==> src/rtl/pc_unit.sv <==
`default_nettype none
// ============================================================================
// Module   : pc_unit
// Brief    : Program counter with branch/jump/jr selection, kernel-mode flag,
//            pending-interrupt latch and exception/interrupt vectoring.
// Revision : 1.0
// ============================================================================
module pc_unit #(
  parameter logic [31:0] RESET_VEC = 32'h80000000,
  parameter logic [31:0] IRQ_VEC   = 32'h80000004,
  parameter logic [31:0] EXC_VEC   = 32'h80000008
) (
  input  logic        clk,
  input  logic        reset,
  input  logic        Stall,
  input  logic [1:0]  PCSrc,
  input  logic        BranchCond,
  input  logic [15:0] Imm16,
  input  logic [25:0] JTarget,
  input  logic [31:0] RsData,
  input  logic        IRQ,
  input  logic        Exception,
  output logic [31:0] PC,
  output logic [31:0] PCPlus4,
  output logic        pchigh,
  output logic        Interrupt
);

  localparam logic [1:0] SRC_SEQ    = 2'b00;
  localparam logic [1:0] SRC_BRANCH = 2'b01;
  localparam logic [1:0] SRC_JUMP   = 2'b10;
  localparam logic [1:0] SRC_JR     = 2'b11;

  logic [31:0] pc_q, pc_d;
  logic        irq_pend_q, irq_pend_d;
  logic        exc_take;
  logic [31:0] br_off, br_sum, br_target, next_pc;

  // The increment never touches bit 31: kernel mode is left only through jr.
  assign PCPlus4   = {pc_q[31], pc_q[30:0] + 31'd4};
  assign PC        = pc_q;
  assign pchigh    = pc_q[31];
  assign exc_take  = Exception & ~pchigh;
  assign Interrupt = irq_pend_q & ~pchigh & ~Exception & ~Stall;

  assign br_off    = {{14{Imm16[15]}}, Imm16, 2'b00};
  assign br_sum    = PCPlus4 + br_off;
  assign br_target = (br_sum & 32'h7fffffff) | {pc_q[31], 31'd0};

  always_comb begin
    next_pc = PCPlus4;
    if (exc_take) begin
      next_pc = EXC_VEC;
    end else if (Interrupt) begin
      next_pc = IRQ_VEC;
    end else begin
      case (PCSrc)
        SRC_SEQ:    next_pc = PCPlus4;
        SRC_BRANCH: next_pc = BranchCond ? br_target : PCPlus4;
        SRC_JUMP:   next_pc = {pc_q[31:28], JTarget, 2'b00};
        SRC_JR:     next_pc = RsData;
        default:    next_pc = PCPlus4;
      endcase
    end
  end

  always_comb begin
    pc_d = pc_q;
    if (!Stall) begin
      pc_d = next_pc & ~32'd3;
    end
  end

  // Interrupt already implies no stall; a new request on the same edge wins.
  always_comb begin
    irq_pend_d = irq_pend_q;
    if (Interrupt) begin
      irq_pend_d = 1'b0;
    end
    if (IRQ) begin
      irq_pend_d = 1'b1;
    end
  end

  always_ff @(posedge clk) begin
    if (reset) begin
      pc_q       <= RESET_VEC;
      irq_pend_q <= 1'b0;
    end else begin
      pc_q       <= pc_d;
      irq_pend_q <= irq_pend_d;
    end
  end

endmodule
`default_nettype wire

==> config.mk <==
export PLATFORM = ihp-sg13g2
export DESIGN_NAME = pc_unit
export DESIGN_NICKNAME = d
export VERILOG_FILES = /design/src/rtl/pc_unit.sv
export SDC_FILE = /design/constraint.sdc
export NUM_CORES = 1
export LEC_CHECK = 0
export ABC_CLOCK_PERIOD_IN_PS = 2200
export BUFFER_PORTS_ARGS = -buffer_cell sg13g2_buf_2
export CAP_MARGIN = 20
export CORE_MARGIN = 20
export CORE_UTILIZATION = 51
export DETAILED_ROUTE_END_ITERATION = 6
export GPL_TIMING_DRIVEN = 0
export PLACE_DENSITY = 0.84
export SYNTH_ARGS = -nofsm -noshare
export SYNTH_HDL_FRONTEND = slang
export SYNTH_SLANG_ARGS = --single-unit
==> constraint.sdc <==
create_clock -name clk -period 2.2 [get_ports clk]
set_input_delay 0 -clock clk [delete_from_list [all_inputs] [get_ports clk]]
set_output_delay 0 -clock clk [all_outputs]
set_load 0.005 [all_outputs]
==> reports/results.ini, run 1 <==
[setup_path]
cp-end-kind = flip-flop
critPathMostFrequentCell = nand4_1
critPathLaunchType = flip-flop
worst_ep_required_time_ns = 2.30
cp_cell_sequence = buf_8, nand4_1, buf_4, nor4_2, and4_1, buf_8, buf_1, and2_1, xor2_1, nand4_1, nor3_2, nand4_1, a21o_1, a21oi_2, o21ai_1
critical_path_class = reg -> reg
ff2ff_path_depth = 15
slowest_stage = and4_1
arrival_ns = 2.49
max_stage_delay_ns = 0.24
crit_fanout = 7

[clock_tree]
clk_path_buf_depth = 2
clock-sinks = 31
clkLatencyLatePin_ns = 0.24
clk_pin_slew_ns = 0.04
cts_root_buf = buf_4
cts_tree = done
cts_made_buffers = 9
cts_max_level = 3

[sta]
rsz0062_at_grt = true
setup_viol = 15
fin_setup_tns_ns = -1.79
finalCritPeriodShare_pct = 108
fin_skew_ns = 0.0129
max_slew.worst_pin.slew_ns = 0.430
maxSlewViolCount = 0
relSlewSlack_pct = 82.8
drv_fanout = 0
fin_crit_ns = 2.39
setup_slack_ns = -0.187
finalHoldViolCount = 0
fmax_mhz = 419

[status]
failed_checks = setup timing
status = finished with violations

[drt]
final_antenna_net_count = 0
drc = 0
dr.pass1.iters = 5
drt-vias-per-instance = 6.50
wire_per_inst_um = 28.1
routed_wl_um = 26100
drtIter0Drc = 524
vias = 6025

[floorplanning]
core_sq_um = 15900
start_util_pct = 52.5
fp.dieH_um = 168
die_area_sq_um = 28200
tap_cells = 0
std_cell_rows = 33
dieWidth_um = 168
boundaryPins = 148

[cells_and_area]
nFillCells = 830
diodes = 0
nets = 1010
area_growth_syn_to_layout_pct = 29.6
finish.utilization_pct = 68.1
drive_above_1_share_pct = 26.1
register_area_sq_um = 1540
multi_input_area_sq_um = 5740

[yosys]
synth_most_common_cell = nor2_1
ys.flop_type = dfrbpq_1
ys_types = 43
synth.area.top_cells = dfrbpq_1 (18%), o21ai_1 (7.6%), xnor2_1 (7.5%)
synth_common_cells = nor2_1 (71), o21ai_1 (70), inv_1 (47)
ys_seq_elements = 31
ys_seq_area_share_pct = 18.2
synth_area_sq_um = 8330
syn_area_per_cell_sq_um = 12.4
yosysTopAreaCellShare_pct = 18.2
synthCells = 672
synth_top_cell_by_area = dfrbpq_1
ys_warn_count = 1

[grt]
grt_pass1_wl_um = 39000
grt_max_degree = 9
grt.overflow.total = 0
antenna_found_initial = 0
first_global_vias = 5621
track_usage_pct = 12.1

[placement]
gp_congestion = 0.577
port_buffers = 132
place_hpwl_um = 20500

[power_and_ir_drop]
max-vdd-ir-drop_uv = 3010
power_mw = 1.84
p_per_area_nw_per_um2 = 170
leakage_nw = 387

[hold_path]
hp-class = in -> reg
min_delay_path_depth = 3

[job]
maxCapViolCount = 0

[kinds of logic (layout without fill, tap and decap cells)]
| kind of cell | after synthesis | in the layout | share of synthesized area [%] |
|---|---|---|---|
| XOR/XNOR | 57 | 57 | 9.93 |
| AO/OA/AOI/OAI | 170 | 170 | 20.6 |
| AND/OR/NAND/NOR | 263 | 263 | 29.0 |
| buffers and inverters | 116 | 338 | 14.4 |
| multiplexers | 33 | 33 | 7.69 |
| flip-flops | 31 | 31 | 18.2 |
| other | 2 | 35 | 0.174 |
[per-stage QoR]
step	worst slack, ns	cell area (sq um)	hold WS [ns]	std cells
global placement	-0.322	9770	0.167	837
finish	-0.187	10800	0.0389	927
floorplan	0.000816	8570	0.0344	705
global route	-0.342	10800	0.0172	927
detailed placement	-0.785	9990	0.168	867
CTS	-0.0693	10600	0.0178	921
[per-layer routing]
layer / global-route usage [%] / share of wire [%] / wire (um) / vias up
Metal1: - / - / - / 2828
Metal4: 0.679 / 10 / 2740 / 10
Metal3: 17.9 / 42 / 10800 / 474
Metal5: 0.0874 / 0.33 / 85 / -
Metal2: 31.6 / 48 / 12400 / 2713
[state kept, by name, indices dropped and copies added (netlist names)]
name,flops
PC,30
irq_pend_q,1
[timing repair]
item                                    CTS  global route
pin swaps                                42            28
hold buffers                              1             0
endpoints found under the setup margin   27            21
endpoints found under the hold margin     1             0
setup buffers                            50            12
gates resized for setup                  51            24
[power by group]
part / total, mW / internal (mW) / switching [mW]
clock: 0.319 / 0.151 / 0.168
sequential: 0.836 / 0.809 / 0.0269
combinational: 0.685 / 0.327 / 0.359
[worst max-delay path, delay by kind of cell, from the launching register on]
kind	cells	cell delay (ns)
flops	1	0.20
buf+inv	4	0.36
compound gates	3	0.30
simple gates	7	1.25
xor+xnor	1	0.14
[cell usage in the layout, fill, tap and decap left out, drive strengths merged]
cell type / netlist / final
and4: 10 / 10
nand4: 12 / 12
nor2: 71 / 71
or2: 5 / 5
nor4: 13 / 13
tielo: 1 / 4
nand2: 46 / 46
nor2b: 11 / 11
nor3: 24 / 24
a221oi: 11 / 11
tiehi: 1 / 31
buf: 66 / 286
and2: 23 / 23
dfrbpq: 31 / 31
a22oi: 36 / 36
a21oi: 42 / 42
mux4: 2 / 2
xor2: 14 / 14
nand2b: 12 / 12
xnor2: 43 / 43
or3: 5 / 5
and3: 5 / 5
o21ai: 70 / 70
inv: 50 / 51
a21o: 11 / 11
mux2: 31 / 31
nand3b: 3 / 3
or4: 1 / 1
nand3: 22 / 22
dlygate4sd3: 0 / 1
[final cells by class]
| type | count | area share [%] |
|---|---|---|
| Tie cell | 35 | 2.35 |
| Inverter | 50 | 2.57 |
| Multi-Input combinational cell | 523 | 53.1 |
| Sequential cell | 31 | 14.2 |
| Clock buffer | 9 | 1.21 |
| Buffer | 59 | 6.94 |
| Timing Repair Buffer | 219 | 19.5 |
| Clock inverter | 1 | 0.0504 |
[worst paths after layout]
| kind | from | end | slack [ns] |
|---|---|---|---|
| worst min-delay path | RsData[29] | PC[29] | 0.04 |
| worst max-delay path | PC[4] | PC[30] | -0.19 |
| worst min register to register | irq_pend_q | irq_pend_q | 0.33 |
| worst max register to register | PC[4] | PC[30] | -0.19 |
Note: power is estimated with default switching activity, not from simulation.
==> run 2: changes to the inputs <==
- REMOVE_ABC_BUFFERS: unset -> 1
==> run 2 against run 1 <==
Effect of this change: the run still ends with setup timing unresolved; highest routed layer unchanged; register-to-register slack better by 0.07 ns; largest cell class unchanged; clock power is 6.3% lower; die area stayed put; sequential power is 0.7% higher; power is 4.6% lower; clock skew is 0.0043 ns lower; design area is 3.6% lower; critical path depth is 1 higher.
==> reports/results.ini, run 2 (synthesized netlist as in run 1, its figures left out) <==
[drt]
drtIter0Drc = 385
vias = 5769
drt-vias-per-instance = 6.23
dr.pass1.iters = 5
drc = 0
routed_wl_um = 24500
final_antenna_net_count = 0
wire_per_inst_um = 26.4
dr.max_layer_used = Metal5
routedLengthmetal2_um = 12500
dr_wl_metal4_um = 1810
wl_metal3_um = 10100

[hold_path]
min_delay_path_depth = 3
hp-class = in -> reg
hold_end = PC[25]
min_from = RsData[25]

[clock_tree]
clk_pin_slew_ns = 0.04
clk_path_buf_depth = 2
cts_max_level = 3
clock-sinks = 31
cts_made_buffers = 9
cts_root_buf = buf_4
cts_tree = done
clkLatencyLatePin_ns = 0.23

[grt]
grt_pass1_wl_um = 36500
track_usage_pct = 11.3
first_global_vias = 5328
grt.overflow.total = 0
antenna_found_initial = 0
grt_max_degree = 9

[cells_and_area]
area_growth_syn_to_layout_pct = 24.9
diodes = 0
final_common_cell = buf_2
nFillCells = 883
layout_common_cells = buf_2 (154), buf_1 (106), o21ai_1 (70), nor2_1 (67), inv_1 (48)
register_area_sq_um = 1530
drive_above_1_share_pct = 24.5
multi_input_area_sq_um = 5740
nets = 1009
final_design_area_no_fill_sq_um = 10400
largest_reg_flops = 30

[sta]
setup_slack_ns = -0.118
maxSlewViolCount = 0
drv_fanout = 0
setup_viol = 14
max_slew.worst_pin.slew_ns = 0.391
relSlewSlack_pct = 84.4
rsz0062_at_grt = true
finalCritPeriodShare_pct = 105
fmax_mhz = 431
fin_skew_ns = 0.00857
fin_crit_ns = 2.32
finalHoldViolCount = 0

[setup_path]
ff2ff_path_depth = 16
critPathLaunchType = flip-flop
timing.rr.start = PC[2]
cp-end-kind = flip-flop
max_stage_delay_ns = 0.21
arrival_ns = 2.42
worst_ep_required_time_ns = 2.30
slowest_stage = dfrbpq_2
crit_fanout = 5
critPathMostFrequentCell = buf_2
reg2reg_to = PC[20]
cp_cell_sequence = nand4_1, buf_2, nor3_2, xnor2_1, buf_2, a221oi_1, o21ai_1, nand3_1, buf_4, a22oi_1, buf_2, buf_2, nand4_1, a21oi_2, xnor2_1, o21ai_1
critical_path_class = reg -> reg
reg2reg_slack_ns = -0.12

[floorplanning]
fp.dieH_um = 168
start_util_pct = 52.5
std_cell_rows = 33
dieWidth_um = 168
core_sq_um = 15900
boundaryPins = 148
die_area_sq_um = 28200
tap_cells = 0

[job]
maxCapViolCount = 0

[placement]
dp_slack_ns = -0.546
place_hpwl_um = 18400
placed_area_sq_um = 9300
port_buffers = 141
gp_congestion = 0.560

[status]
failed_checks = setup timing
status = finished with violations

[power_and_ir_drop]
max-vdd-ir-drop_uv = 10200
p_per_area_nw_per_um2 = 169
leakage_nw = 396

==> run 2: worst max path at each step <==
stage	startpoint	end
2_1_floorplan	PC[4]	PC[27]
6_report	PC[2]	PC[20]
4_1_cts	PC[7]	PC[26]
3_5_place_dp	PC[7]	PC[30]
3_3_place_gp	PC[3]	PC[27]
5_1_grt	PC[2]	PC[20]
==> run 2: final cells by class <==
class | count | area share (%)
multi-input cells | 523 | 55.1
repair buffers | 277 | 23.8
flip-flops and latches | 31 | 14.7
inverters | 50 | 2.67
tie cells | 35 | 2.44
clock buffers | 9 | 1.26
clock inverters | 1 | 0.0523
==> run 2: power breakdown <==
part	total [mW]	switching, mW	internal, mW
clock	0.299	0.148	0.151
sequential	0.842	0.0336	0.809
combinational	0.614	0.328	0.287
total	1.76	0.509	1.25
==> run 2: routing by layer <==
metal	vias up	GRT usage, %
Metal3	304	16.2
Metal2	2638	30.0
Metal1	2823	-
Metal5	-	0
Metal4	4	0.550
==> run 2: worst max-delay path: cells and delay by family (launching register included) <==
| kind | cells | cell delay [ns] |
|---|---|---|
| AO/OA/AOI/OAI | 5 | 0.48 |
| XOR/XNOR | 2 | 0.20 |
| buffers and inverters | 5 | 0.65 |
| flip-flops | 1 | 0.21 |
| AND/OR/NAND/NOR | 4 | 0.63 |
==> run 2: metrics by stage <==
step           setup TNS, ns  std cells  power [mW]  hold WS [ns]  utilization [%]
2_1_floorplan          -3.37        639        1.16        0.0344                -
3_3_place_gp          -13.60        780        1.36         0.170             56.3
3_5_place_dp           -7.32        830        1.39         0.177             58.6
4_1_cts                    0        904        1.73        0.0324             63.8
5_1_grt                -2.96        926        1.84        0.0330             65.6
6_report               -1.04        926        1.76        0.0443             65.6
==> run 2: what timing repair did <==
action	CTS	global route
setup endpoints to repair	25	23
endpoints found under the hold margin	3	0
hold buffers	3	0
setup buffers	61	26
resized for setup	34	26
pin swaps	24	39
==> run 3: changes to the inputs <==
- CELL_PAD_IN_SITES_DETAIL_PLACEMENT: unset -> 2
- CELL_PAD_IN_SITES_GLOBAL_PLACEMENT: unset -> 2
- CORE_UTILIZATION: 51 -> 30
==> run 3 against run 2 <==
Effect of this change: the run still ends with setup timing unresolved; register-to-register slack worse by 0.04 ns; fmax fell by 1.7%; critical path type unchanged; clock skew down 0.0044 ns; design area is 3.3% higher; global-route usage down 1.9 points; sequential power rose by 0.7%; sequential share of layout area shrank 0.41 points.
==> reports/results.ini, run 3 (synthesized netlist as in run 1, its figures left out) <==
[sta]
fin_setup_tns_ns = -1.40
relSlewSlack_pct = 84.3
fin_crit_ns = 2.36
max_slew.worst_pin.slew_ns = 0.394
finalHoldViolCount = 0
fmax_mhz = 424
rsz0062_at_grt = true
setup_slack_ns = -0.158
fin_skew_ns = 0.00419
drv_fanout = 0
finalCritPeriodShare_pct = 107
maxSlewViolCount = 0
hold_ws_ns = 0.0636
setup_viol = 16

[power_and_ir_drop]
swShare_pct = 30.0
max-vdd-ir-drop_uv = 4190
p_per_area_nw_per_um2 = 188
intPower_mw = 1.41
power_switching_mw = 0.606
power_frac_seq_pct = 42.0
leakage_nw = 1040
p_comb_share_pct = 33.5
pwr-share-clk_pct = 24.5

[cells_and_area]
final_design_area_no_fill_sq_um = 10800
final_common_cell = buf_2
finish.utilization_pct = 39.9
register_area_sq_um = 1540
nFillCells = 1964
largest_reg_flops = 30
drive_above_1_share_pct = 26.1
layout_common_cells = buf_2 (152), buf_1 (123), o21ai_1 (70), nor2_1 (68), inv_1 (45)
area_growth_syn_to_layout_pct = 29.1
nets = 1028
diodes = 0
multi_input_area_sq_um = 5780

[floorplanning]
dieWidth_um = 207
fp.dieH_um = 207
die_area_sq_um = 42700
core_sq_um = 27000
boundaryPins = 148
tap_cells = 0
std_cell_rows = 43
start_util_pct = 30.9

[hold_path]
min_delay_path_depth = 3
hp-class = in -> reg

[placement]
place_hpwl_um = 22700
gp_congestion = 0.526
placed_area_sq_um = 9300
port_buffers = 141

[setup_path]
arrival_ns = 2.41
timing.rr.start = PC[5]
reg2reg_to = PC[23]
timing.critical_path.from = PC[5]
critical_path_class = reg -> reg
cp-endpoint = PC[23]
worst_ep_required_time_ns = 2.25
cp-end-kind = flip-flop
critPathLaunchType = flip-flop
reg2reg_slack_ns = -0.16
ff2ff_path_depth = 16
crit_fanout = 8

[drt]
wire_per_inst_um = 34.2
vias = 5699
drc = 0
drt-vias-per-instance = 6.03
dr.max_layer_used = Metal5
dr.pass1.iters = 5
wl_metal3_um = 12900
drtIter0Drc = 336
dr_wl_metal4_um = 1070
final_antenna_net_count = 0
routedLengthmetal2_um = 18400
routed_wl_um = 32300

[clock_tree]
cts_max_level = 3
clkLatencyLatePin_ns = 0.17
cts_root_buf = buf_8
clk_path_buf_depth = 2
cts_tree = done
clk_pin_slew_ns = 0.03
clock-sinks = 31
cts_made_buffers = 9

[status]
failed_checks = setup timing
status = finished with violations

[grt]
grt_max_degree = 9
antenna_found_initial = 0
first_global_vias = 5808
grt.overflow.total = 0
grt_pass1_wl_um = 44400
track_usage_pct = 9.38

[job]
maxCapViolCount = 0

run 3: changes by cell type in the layout (fill, tap and decap cells not counted), sizes merged:
cell         before  now
dlygate4sd3       3    1
buf             283  304
run 3: final cells by class:
class	instances	share of cell area [%]
Timing Repair Buffer	296	25.0
Inverter	50	2.63
Multi-Input combinational cell	523	53.7
Tie cell	35	2.36
Sequential cell	31	14.3
Clock inverter	1	0.0506
Clock buffer	9	1.97
run 3: timing repair:
item | CTS | global route
hold buffers | 1 | 0
hold endpoints to repair | 1 | 0
resized for setup | 52 | 34
endpoints found under the setup margin | 26 | 23
pin swaps | 34 | 50
setup buffers | 64 | 61
run 3: worst max-delay path: stages (launching register included):
cell      delay (ns)
dfrbpq_2        0.19
buf_1           0.14
nand2_2         0.16
nor4_2          0.19
a221oi_1        0.07
buf_2           0.11
nor4_2          0.25
o21ai_1         0.13
nand3_1         0.09
buf_2           0.12
a22oi_1         0.09
buf_4           0.11
buf_8           0.09
and4_1          0.09
o21ai_1         0.14
mux2_1          0.20
o21ai_1         0.08
run 3: power groups by stage:
stage	logic [mW]	clock network, mW	registers, mW
2_1_floorplan	0.307	0	0.848
3_3_place_gp	0.520	0	0.860
3_5_place_dp	0.573	0	0.846
4_1_cts	0.623	0.498	0.844
5_1_grt	0.740	0.523	0.853
6_report	0.678	0.495	0.848
run 3: through the flow:
stage	instances	setup slack (ns)	power [mW]
global route	945	-0.307	2.12
global placement	780	-1.15	1.38
detailed placement	831	-0.766	1.42
finish	945	-0.158	2.02
floorplan	639	-0.404	1.16
CTS	905	-0.0116	1.96
run 3: routing by layer:
| metal | vias up | track usage (%) |
|---|---|---|
| Metal2 | 2714 | 25.1 |
| Metal4 | 5 | 0.0421 |
| Metal1 | 2866 | - |
| Metal5 | - | 0 |
| Metal3 | 114 | 13.7 |
run 3: worst min path at each step:
stage / startpoint / slack (ns) / to
3_3_place_gp: IRQ / 0.17 / irq_pend_q
3_5_place_dp: IRQ / 0.18 / irq_pend_q
5_1_grt: RsData[29] / 0.04 / PC[29]
2_1_floorplan: Exception / 0.03 / Interrupt
4_1_cts: RsData[29] / 0.05 / PC[29]
6_report: RsData[29] / 0.06 / PC[29]
